$ cat src/rtl/add_serial_param.sv
// Digit-serial adder/subtractor: processes DIGIT bits per cycle, LSB digit first,
// and presents the registered result with carry/no-borrow and signed overflow.
module add_serial_param #(
  parameter int unsigned WIDTH = 8,
  parameter int unsigned DIGIT = 1
) (
  input  logic             clk,
  input  logic             rst,
  input  logic             en,
  input  logic             sub,
  input  logic             clr,
  input  logic [WIDTH-1:0] a,
  input  logic [WIDTH-1:0] b,
  output logic [WIDTH-1:0] out,
  output logic             cout,
  output logic             ovf,
  output logic             busy,
  output logic             done
);

  localparam int unsigned Steps = WIDTH / DIGIT;
  localparam int unsigned CntW  = (Steps > 1) ? $clog2(Steps) : 1;

  typedef enum logic [1:0] {StIdle, StAdd, StDone} state_e;

  state_e           state_q, state_d;
  logic [WIDTH-1:0] a_q, a_d;
  logic [WIDTH-1:0] b_q, b_d;
  logic [WIDTH-1:0] out_q, out_d;
  logic [CntW-1:0]  count_q, count_d;
  logic             carry_q, carry_d;
  logic             cout_q, cout_d;
  logic             ovf_q, ovf_d;
  logic [DIGIT:0]   sum;
  logic             last;

  always_comb begin
    state_d = state_q;
    a_d     = a_q;
    b_d     = b_q;
    out_d   = out_q;
    count_d = count_q;
    carry_d = carry_q;
    cout_d  = cout_q;
    ovf_d   = ovf_q;
    sum     = {1'b0, a_q[DIGIT-1:0]} + {1'b0, b_q[DIGIT-1:0]} + {{DIGIT{1'b0}}, carry_q};
    last    = (count_q == CntW'(Steps - 1));

    unique case (state_q)
      StIdle: begin
        // en has priority over clr here; clr only aborts a running operation
        if (en) begin
          a_d     = a;
          b_d     = sub ? ~b : b;
          carry_d = sub;
          count_d = '0;
          out_d   = '0;
          cout_d  = 1'b0;
          ovf_d   = 1'b0;
          state_d = StAdd;
        end
      end
      StAdd: begin
        if (clr) begin
          out_d   = '0;
          cout_d  = 1'b0;
          ovf_d   = 1'b0;
          carry_d = 1'b0;
          count_d = '0;
          state_d = StIdle;
        end else begin
          carry_d = sum[DIGIT];
          out_d   = (out_q >> DIGIT) | (WIDTH'(sum[DIGIT-1:0]) << (WIDTH - DIGIT));
          a_d     = a_q >> DIGIT;
          b_d     = b_q >> DIGIT;
          count_d = count_q + CntW'(1);
          if (last) begin
            cout_d  = sum[DIGIT];
            // carry into the MSB recovered from the MSB's sum bit and its operands
            ovf_d   = a_q[DIGIT-1] ^ b_q[DIGIT-1] ^ sum[DIGIT-1] ^ sum[DIGIT];
            state_d = StDone;
          end
        end
      end
      StDone:  state_d = StIdle;
      default: state_d = StIdle;
    endcase
  end

  always_ff @(posedge clk or negedge rst) begin
    if (!rst) begin
      state_q <= StIdle;
      a_q     <= '0;
      b_q     <= '0;
      out_q   <= '0;
      count_q <= '0;
      carry_q <= 1'b0;
      cout_q  <= 1'b0;
      ovf_q   <= 1'b0;
    end else begin
      state_q <= state_d;
      a_q     <= a_d;
      b_q     <= b_d;
      out_q   <= out_d;
      count_q <= count_d;
      carry_q <= carry_d;
      cout_q  <= cout_d;
      ovf_q   <= ovf_d;
    end
  end

  assign out  = out_q;
  assign cout = cout_q;
  assign ovf  = ovf_q;
  assign busy = (state_q != StIdle);
  assign done = (state_q == StDone);

endmodule

$ cat config.mk
export PLATFORM = asap7
export DESIGN_NAME = add_serial_param
export DESIGN_NICKNAME = d
export VERILOG_FILES = /design/src/rtl/add_serial_param.sv
export SDC_FILE = /design/constraint.sdc
export NUM_CORES = 1
export LEC_CHECK = 0
export ABC_AREA = 1
export CORE_MARGIN = 1
export CORE_UTILIZATION = 40
export CORNER = WC
export DETAILED_ROUTE_END_ITERATION = 16
export DONT_BUFFER_PORTS = 1
export HOLD_SLACK_MARGIN = 8.0
export PLACE_DENSITY = 0.57
export SKIP_CTS_REPAIR_TIMING = 1
export SYNTH_ARGS = -nofsm -noshare
export SYNTH_HDL_FRONTEND = slang
export SYNTH_SLANG_ARGS = --single-unit
$ cat constraint.sdc
# times in ps, capacitances in fF
create_clock -name clk -period 460 [get_ports clk]
set_input_delay 46 -clock clk [delete_from_list [all_inputs] [get_ports clk]]
set_output_delay 46 -clock clk [all_outputs]
set_load 3 [all_outputs]
# Word-level counts from Yosys, hierarchy flattened
# Index checks and enable logic that the tools add are counted.
# word_totals
reg_bits,32
in_bits,21
# op_classes
n_addsub,3
n_eq_ne,6
muxes,27
bitwise,5
reduce_logical,7
# op_table
op,n
$mux W8,7
$pmux W8 S2,3
$not A8 Y8,1
$or A7 B8 Y8,1
$mux W1,7
$mux W2,3
$mux W3,2
$pmux W1 S2,3
$pmux W3 S2,1
$reduce_and A3 Y1,2
$ne A2 B2 Y1 const B,2
$pmux W2 S2,1
$reduce_and A2 Y1,2
$reduce_bool A2 Y1,2
$add A3 B1 Y3 const B,1
$eq A3 B3 Y1 const B,1
$ne A3 B3 Y1 const B,1
$xor A1 B1 Y1,3
$add A1 B1 Y2,1
$add A2 B1 Y2,1
$eq A2 B1 Y1 const B,1
$eq A2 B2 Y1 const B,1
$logic_not A2 Y1,1

# Logic depth before layout (Yosys ltp)
# Gate-level depths: netlist of the first run.
# logic_depth
depth_word,7
ltp_mapped,8

# Worst setup path after synthesis of the first run
# OpenSTA, ideal clock, no wires.
# synth_timing
path_kind,register -> register
startpoint,register state_q[0]
endpoint,register a_q[7]
setup_ps,40.7
arrival_ps,349.2
required_time_ps,419.3
slack_ps,70.1
stages_incl_launch_ff,7
period_less_slack_ps,389.9
cell_sequence,DFFASRHQNx1 > BUFx12f > AND2x4 > NAND2x2 > NAND2x2 > BUFx12f > OAI22x1
# synth_via
elab_chain_len,3
word_cells_on_any_way,7
# synth_rtl
element,line,source
from (decl),26,"state_e state_q, state_d;"
from (signal assigned),92,state_q <= StIdle;
from (signal assigned),101,state_q <= state_d;
$eq A2 B1 Y1 / $logic_not A2 Y1 (equally long branches),49,unique case (state_q)
$ne A2 B2 Y1 (no source line) / $reduce_bool A2 Y1 (equally long branches),n/a,
$reduce_and A3 Y1 (no source line),n/a,
to (signal assigned),93,a_q <= '0;
to (signal assigned),102,a_q <= a_d;
to (decl),27,"logic [WIDTH-1:0] a_q, a_d;"
# Parallel ways exist; a longest one is shown, timed or not.
# A chain may end at the register's enable or synchronous reset.

# Worst setup path in the final report of the first run
# Ends and elaborated chain as after synthesis.

==> results.toml, run 1 <==
[logic_synthesis]
ys_seq_elements = 32
synth_top_area_share_pct = 43.2
syn_avg_cell_area_um2 = 0.150
synth_ff_type = "DFFASRHQNx1"
postSynth.asyncResetShare_pct = 100
post-synth-top-area-cell = "DFFASRHQNx1"
synthCells = 187
syn_area_um2 = 28.1
ys_seq_area_share_pct = 43.2
ys_warn_count = 1
synth_cell_types = 22
synth_area_leaders = "DFFASRHQNx1 (43%), OAI21x1 (14%), NAND2x1 (5.9%), NAND3x1 (4.6%), INVx1 (4.5%)"

[min_path]
min_path_type = "in -> reg"

[clocking]
clk_path_buf_depth = 2
cts_num_sinks = 32
htreeDepth = 2
clock-root-buffer = "BUFx2"
clk_pin_slew_ps = 46
cts_buffers = 5
cts_tree = "done"
clock_latency_ps = 76

[die]
boundaryPins = 33
start_util_pct = 41.7
die_h_um = 10.4
fp.coreArea_um2 = 67.4
dieArea_um2 = 108
row_count = 30
die_w_um = 10.4

[timing]
fmax_ghz = 2.55
worstMarginPinSlew_ps = 221
min_period_over_period_pct = 85.2
fin_skew_ps = 7.97
fin_tns_setup_ps = 0
period_needed_ps = 392
hold_viol_final = 0
worst_slack_ps = 68.1
setup_viol = 0
rsz0062_at_grt = "no"
slew_headroom_pct = 30.8
maxSlewViolCount = 0

[power]
p_seq_share_pct = 38.6
irDropWorstVdd_uv = 1570
power_density_nw_per_um2 = 5910
switching_power_mw = 0.0752
combinationalPowerShare_pct = 36.1
swShare_pct = 37.6
power_mw = 0.200
p_int_mw = 0.124
p_leak_nw = 283
clkPwrFrac_pct = 25.3

[finish]
drive_above_1_share_pct = 25.1
syn_to_final_growth_pct = 20.4
layout_common_cells = "BUFx2 (40), OAI21x1 (33), DFFASRHQNx1 (32), TIEHIx1 (32), INVx1 (29)"
final_nets = 276
antenna_cells = 0
final_common_cell = "BUFx2"

[placement]
hpwlAfterDp_um = 335
io_buffers = 0
pre_cts_ws_ps = 23.7
gp_congestion = 0.509

[setup_path]
worstPathArrival_ps = 445
cp_max_fo = 14
critPathLaunchType = "flip-flop"
cp-end-kind = "flip-flop"
crit_type = "reg -> reg"
required_ps = 513

[route]
dr_wl_m3_um = 217
routed.top_layer = "M5"
m2_length_um = 182
dr.pass1.iters = 2
wl_per_cell_um = 1.46
drc = 0
vias = 1756
wl_m4_um = 32
drt_iter0_drc = 30
ant_nets = 0
wirelength_um = 459
viasPerCell = 5.57

[global_route]
overflow = 0
grt_pass1_vias = 1527
track_usage_pct = 5.26
grt_start_max_net_pins = 33
grt_pass1_wl_um = 724

[run]
maxCapViolations = 0

[status]
status = "finished, final reports clean"
==> power groups by stage <==
stage	clock network (mW)	registers [mW]	logic, mW
6_report	0.0506	0.0772	0.0721
5_1_grt	0.0529	0.0782	0.0764
4_1_cts	0.0518	0.0773	0.0648
3_5_place_dp	0	0.0787	0.0646
3_3_place_gp	0	0.0789	0.0643
2_1_floorplan	0	0.0778	0.0616
==> area by class of cell <==
| class | instances | area (um^2) |
|---|---|---|
| Multi-Input combinational cell | 115 | 13.4 |
| Tap cell | 60 | 1.75 |
| Inverter | 31 | 1.39 |
| Clock buffer | 8 | 0.948 |
| Tie cell | 32 | 1.40 |
| Fill cell | 346 | 33.5 |
| Sequential cell | 32 | 12.1 |
| Timing Repair Buffer | 37 | 2.84 |
==> per-layer routing <==
metal | up-vias | global-route usage (%)
M1 | 697 | -
M2 | 965 | 11.3
M3 | 70 | 9.88
M4 | 24 | 2.64
M5 | 0 | 2.09
M6 | 0 | 0
M7 | - | 0
==> flip-flops by register name (all words and copies together) (netlist names) <==
signal   flops
cout         1
count_q      3
carry_q      1
state_q      2
out          8
b_q          8
a_q          8
ovf          1
==> cells by family (layout without fill, tap and decap cells) <==
logic type | Yosys count | in the layout | synth area share (%)
compound gates | 58 | 58 | 24.2
simple gates | 49 | 49 | 18.7
buf+inv | 39 | 76 | 9.08
flops | 32 | 32 | 43.2
xor+xnor | 7 | 7 | 3.99
fa+ha+maj | 1 | 1 | 0.726
other cells | 1 | 32 | 0.156
==> synth_stat cells (2+ instances only) <==
library cell and instances:
INVx1 29, AO22x1 7, OAI21x1 33, NAND2x2 3, NAND2x1 19, NOR3x1 2, BUFx2 4, OA21x2 4
NAND3x1 8, AND2x2 2, AO21x1 2, NOR2x1 14, INVx2 2, OAI22x1 2, XOR2x2 7, DFFASRHQNx1 32
BUFx12f 3, AOI21x1 10
==> critical path, stage by stage (launching register included) <==
cell and delay, ps:
DFFASRHQNx1 102, BUFx2 67, AND2x4 46, NAND2x2 20
NAND2x2 33, BUFx2 45, OAI22x1 19, BUFx2 34
==> per-stage QoR <==
| stage | hold WS, ps | utilization, % | instance area, um^2 | cells |
|---|---|---|---|---|
| 2_1_floorplan | 17.8 | - | 29.5 | 218 |
| 3_3_place_gp | 18.6 | 45.6 | 30.7 | 277 |
| 3_5_place_dp | 18.5 | 45.6 | 30.7 | 277 |
| 4_1_cts | -75.1 | 47.0 | 31.7 | 285 |
| 5_1_grt | 8.02 | 50.2 | 33.8 | 315 |
| 6_report | 10.1 | 50.2 | 33.8 | 315 |
==> path summary, 6_finish.rpt <==
check	startpoint	end	slack, ps	cells past startpoint
setup / recovery	state_q[0]$_DFFE_PN0P_	a_q[7]$_DFFE_PN0P_	68	7
hold / removal	sub	b_q[0]$_DFFE_PN0P_	10	3
setup reg to reg	state_q[0]$_DFFE_PN0P_	a_q[7]$_DFFE_PN0P_	68	7
hold reg to reg	out[7]$_DFFE_PN0P_	out[7]$_DFFE_PN0P_	85	1
max in group asynchronous	rst	b_q[2]$_DFFE_PN0P_	378	2
min in group asynchronous	rst	a_q[4]$_DFFE_PN0P_	25	2
No activity file was read; power rests on OpenSTA's default activity.
==> run 2, diff against run 1 <==
- clock period: 460 -> 470 ps (I/O delays scaled with it)
==> run 2 against run 1 <==
Net effect: hold slack worse by 5.0 ps; sequential share of layout area increased by 1.8 points; clock power down 22%; via count shrank 6.6%; largest cell class unchanged; first-iteration DRC count grew 40%; register-to-register slack lost 35 ps; cell count down 6.3%; maximum frequency shrank 10%; total power is 9.5% lower.
==> results.toml, run 2 (same netlist as run 1, synthesis figures left out) <==
[setup_path]
r2r_cells = 6
r2r-end = "b_q[3]$_DFFE_PN0P_"
crit_slowest_cell = "DFFASRHQNx1"
critPathLaunchType = "flip-flop"
cp-end-kind = "flip-flop"
slowest_delay_ps = 95
cp_max_fo = 18
crit_type = "reg -> reg"
cpMostUsedCell = "NAND2x2"
rrSetupSlack_ps = 33
worstPathArrival_ps = 478
cp_cell_sequence = "BUFx2 -> AND2x4 -> NAND2x2 -> NAND2x2 -> INVx2 -> OAI21x1"
r2r-start = "state_q[0]$_DFFE_PN0P_"
required_ps = 511

[clocking]
clock_latency_ps = 73
clk_path_buf_depth = 2
htreeDepth = 2
cts_buffers = 5
clk_pin_slew_ps = 44
cts_tree = "done"
clock-root-buffer = "BUFx2"
cts_num_sinks = 32

[finish]
finish.instance_area_um2 = 32.2
layout_common_cells = "OAI21x1 (33), DFFASRHQNx1 (32), TIEHIx1 (32)"
antenna_cells = 0
final_common_cell = "OAI21x1"
final_nets = 257
syn_to_final_growth_pct = 14.6
drive_above_1_share_pct = 18.7

[global_route]
gr-usage-m4_pct = 2.57
grt_start_max_net_pins = 33
use_m2_pct = 11.8
overflow = 0
grt_pass1_wl_um = 738
busiest_layer = "M2"
track_usage_pct = 5.41
grt_pass1_vias = 1532
grt_util_m3_pct = 9.99

[timing]
slew_headroom_pct = 31.2
maxSlewViolCount = 0
fin_skew_ps = 6.58
hold_viol_final = 0
fin_tns_setup_ps = 0
setup_viol = 0
min_period_over_period_pct = 92.9
worstMarginPinSlew_ps = 220
fmax_ghz = 2.29
worst_slack_ps = 33.2
period_needed_ps = 437
rsz0062_at_grt = "no"

[power]
irDropWorstVdd_uv = 1290
power_mw = 0.181
power_density_nw_per_um2 = 5610
p_leak_nw = 258

[die]
dieArea_um2 = 108
row_count = 30
start_util_pct = 41.7
die_h_um = 10.4
die_w_um = 10.4
boundaryPins = 33
fp.coreArea_um2 = 67.4

[min_path]
min_path_type = "in -> async"

[route]
wl_per_cell_um = 1.54
ant_nets = 0
vias = 1640
dr.pass1.iters = 3
drc = 0
drt_iter0_drc = 42
wirelength_um = 455
viasPerCell = 5.56

[placement]
gp_congestion = 0.515
pre_cts_ws_ps = 33.9
placedInstanceArea_um2 = 30.6
hpwlAfterDp_um = 345
io_buffers = 0

[run]
maxCapViolations = 0

[status]
status = "finished, final reports clean"
## run 2: cell count changes in the layout (fill, tap and decap cells not counted)
cell,previous run,this run
BUFx2,40,21
BUFx10,2,0
BUFx8,1,2
## run 2: routing by layer
metal	part of all wire [%]	wire length [um]
M2	40	180
M3	47	215
M4	6.8	31
M5	5.9	27
M6	0	0
M7	0	0
## run 2: power by group
part,switching [mW],leakage (nW),internal (mW)
Combinational,0.0401,180,0.0251
Sequential,0.0107,66.7,0.0650
Clock,0.0200,11.3,0.0196
## run 2: how the worst max path moves through the flow
stage / depth (start not counted) / startpoint / slack (ps) / to
2_1_floorplan: 6 / state_q[0]$_DFFE_PN0P_ / 80 / a_q[7]$_DFFE_PN0P_
3_3_place_gp: 6 / state_q[0]$_DFFE_PN0P_ / 40 / b_q[4]$_DFFE_PN0P_
3_5_place_dp: 6 / state_q[0]$_DFFE_PN0P_ / 34 / b_q[6]$_DFFE_PN0P_
4_1_cts: 6 / state_q[0]$_DFFE_PN0P_ / 27 / b_q[4]$_DFFE_PN0P_
5_1_grt: 6 / state_q[0]$_DFFE_PN0P_ / 10 / b_q[6]$_DFFE_PN0P_
6_report: 6 / state_q[0]$_DFFE_PN0P_ / 33 / b_q[3]$_DFFE_PN0P_
## run 2: critical path: cells and delay by family, from the launching register on
family | cells | cell delay [ps]
flip-flops | 1 | 95
AND/OR/NAND/NOR | 3 | 138
buffers and inverters | 2 | 135
AO/OA/AOI/OAI | 1 | 31
## run 2: stage by stage
stage,utilization (%),hold WS [ps],cells
after floorplan,-,18.8,218
after global placement,45.5,19.6,276
after detailed placement,45.5,19.5,276
after CTS,46.5,-71.8,283
after global routing,47.8,5.78,295
final,47.8,5.05,295
## run 2: cell type report
type,instances,area (um^2)
clock buffers,7,0.714
fillers,365,35.1
inverters,31,1.39
multi-input cells,115,13.4
flip-flops and latches,32,12.1
well taps,60,1.75
tie cells,32,1.40
repair buffers,18,1.46
==> run 3, diff against run 2 <==
- CELL_PAD_IN_SITES_DETAIL_PLACEMENT: not set -> 2
- CELL_PAD_IN_SITES_GLOBAL_PLACEMENT: not set -> 2
- PLACE_DENSITY: 0.57 -> 0.77
==> run 3 against run 2 <==
Net effect: global-route usage rose by 1.1 points; hold slack improved by 6.3 ps; largest cell class unchanged; highest routed layer unchanged; total power increased by 6.8%; flip-flop and latch count unchanged; register-to-register slack got worse by 11 ps; clock-buffer cell count increased by 1; first-iteration DRC count decreased by 29%; cell count up 4.4%; cell area increased by 3.0%.
==> results.toml, run 3 (same netlist as run 1, synthesis figures left out) <==
[status]
status = "finished, final reports clean"

[route]
dr.pass1.iters = 2
viasPerCell = 5.84
drc = 0
wirelength_um = 550
wl_per_cell_um = 1.79
vias = 1798
drt_iter0_drc = 30
ant_nets = 0

[finish]
fillers = 435
drive_above_1_share_pct = 23.0
final_common_cell = "BUFx2"
final_nets = 269
antenna_cells = 0
syn_to_final_growth_pct = 18.1
layout_common_cells = "BUFx2 (35), OAI21x1 (33), DFFASRHQNx1 (32), TIEHIx1 (32), INVx1 (29)"

[global_route]
gr-usage-m4_pct = 2.64
track_usage_pct = 6.47
grt_start_max_net_pins = 33
overflow = 0
grt_pass1_wl_um = 879
grt_pass1_vias = 1722
busiest_layer = "M2"
grt_util_m3_pct = 13.0
use_m2_pct = 13.8

[timing]
worst_slack_ps = 22.1
maxSlewViolCount = 0
rsz0062_at_grt = "no"
fin_tns_setup_ps = 0
slew_headroom_pct = 32.5
period_needed_ps = 448
fmax_ghz = 2.23
fin_skew_ps = 7.55
worstMarginPinSlew_ps = 216
min_period_over_period_pct = 95.3
hold_viol_final = 0
setup_viol = 0

[die]
die_w_um = 10.4
fp.coreArea_um2 = 67.4
boundaryPins = 33
row_count = 30
dieArea_um2 = 108
die_h_um = 10.4
start_util_pct = 41.7

[clocking]
cts_num_sinks = 32
cts_buffers = 5
clock_latency_ps = 76
clk_pin_slew_ps = 48
clock-root-buffer = "BUFx2"
cts_tree = "done"
htreeDepth = 2
clk_path_buf_depth = 2

[setup_path]
cpMostUsedCell = "NAND2x2"
slowest_delay_ps = 96
critPathLaunchType = "flip-flop"
cp_max_fo = 18
cp-end-kind = "flip-flop"
rrSetupSlack_ps = 22
required_ps = 511
crit_slowest_cell = "DFFASRHQNx1"
crit_type = "reg -> reg"
worstPathArrival_ps = 489
cp_num_buf_inv = 2
r2r-start = "state_q[0]$_DFFE_PN0P_"
r2r_cells = 6
critical-path-top-delay-family = "buffers and inverters"
r2r-end = "b_q[5]$_DFFE_PN0P_"
cp_cell_sequence = "BUFx2 -> AND2x4 -> NAND2x2 -> NAND2x2 -> INVx2 -> OAI21x1"

[placement]
io_buffers = 0
hpwlAfterDp_um = 411
pre_cts_ws_ps = 29.1
gp_congestion = 0.511

[power]
p_leak_nw = 271
p_int_mw = 0.119
power_density_nw_per_um2 = 5820
switching_power_mw = 0.0740
clkPwrFrac_pct = 25.5
combinationalPowerShare_pct = 35.1
irDropWorstVdd_uv = 1270
swShare_pct = 38.3
p_seq_share_pct = 39.5

[run]
maxCapViolations = 0

[min_path]
min_to = "b_q[2]$_DFFE_PN0P_"
min_from = "sub"
whs_path_depth = 3
min_path_type = "in -> reg"
## run 3: cell count changes in the layout (fill, tap and decap cells not counted), sizes merged
cell,change
BUF,+13
## run 3: tightest hold or removal path, stage by stage
cell and delay (ps):
XOR2x2 36, AOI21x1 17, OAI21x1 14
## run 3: stage by stage
stage	util, %	power, mW	instances	instance area [um^2]	hold slack [ps]
finish	49.3	0.193	308	33.2	11.4
detailed placement	45.4	0.141	277	30.6	19.9
global placement	45.4	0.139	277	30.6	20.3
floorplan	-	0.136	218	29.5	18.8
CTS	46.8	0.190	285	31.5	-72.0
global route	49.3	0.201	308	33.2	7.06
## run 3: how the worst max path moves through the flow
stage                         end              startpoint  depth (start not counted)
2_1_floorplan  a_q[7]$_DFFE_PN0P_  state_q[0]$_DFFE_PN0P_                          6
3_3_place_gp   b_q[0]$_DFFE_PN0P_  state_q[0]$_DFFE_PN0P_                          6
3_5_place_dp   b_q[5]$_DFFE_PN0P_  state_q[0]$_DFFE_PN0P_                          6
4_1_cts        b_q[4]$_DFFE_PN0P_  state_q[0]$_DFFE_PN0P_                          6
5_1_grt        b_q[2]$_DFFE_PN0P_  state_q[0]$_DFFE_PN0P_                          6
6_report       b_q[5]$_DFFE_PN0P_  state_q[0]$_DFFE_PN0P_                          6
## run 3: power by group through the flow
stage	combinational, mW	sequential [mW]	clock (mW)
floorplan	0.0603	0.0761	0
global placement	0.0618	0.0773	0
detailed placement	0.0634	0.0777	0
CTS	0.0636	0.0763	0.0501
global route	0.0723	0.0771	0.0518
finish	0.0677	0.0762	0.0492
## run 3: layer usage
metal,vias up,wire length (um)
M2,1011,203
M5,0,19
M6,0,0
M1,683,-
M3,82,284
M4,22,42
M7,-,0
## run 3: final cells by class
cell class | instances | area, um^2 | share of cell area, %
tap | 60 | 1.75 | 5.27
timing repair buffer | 30 | 2.19 | 6.59
inverter | 31 | 1.39 | 4.17
tie | 32 | 1.40 | 4.22
sequential | 32 | 12.1 | 36.6
multi-input combinational | 115 | 13.4 | 40.3
clock buffer | 8 | 0.948 | 2.86
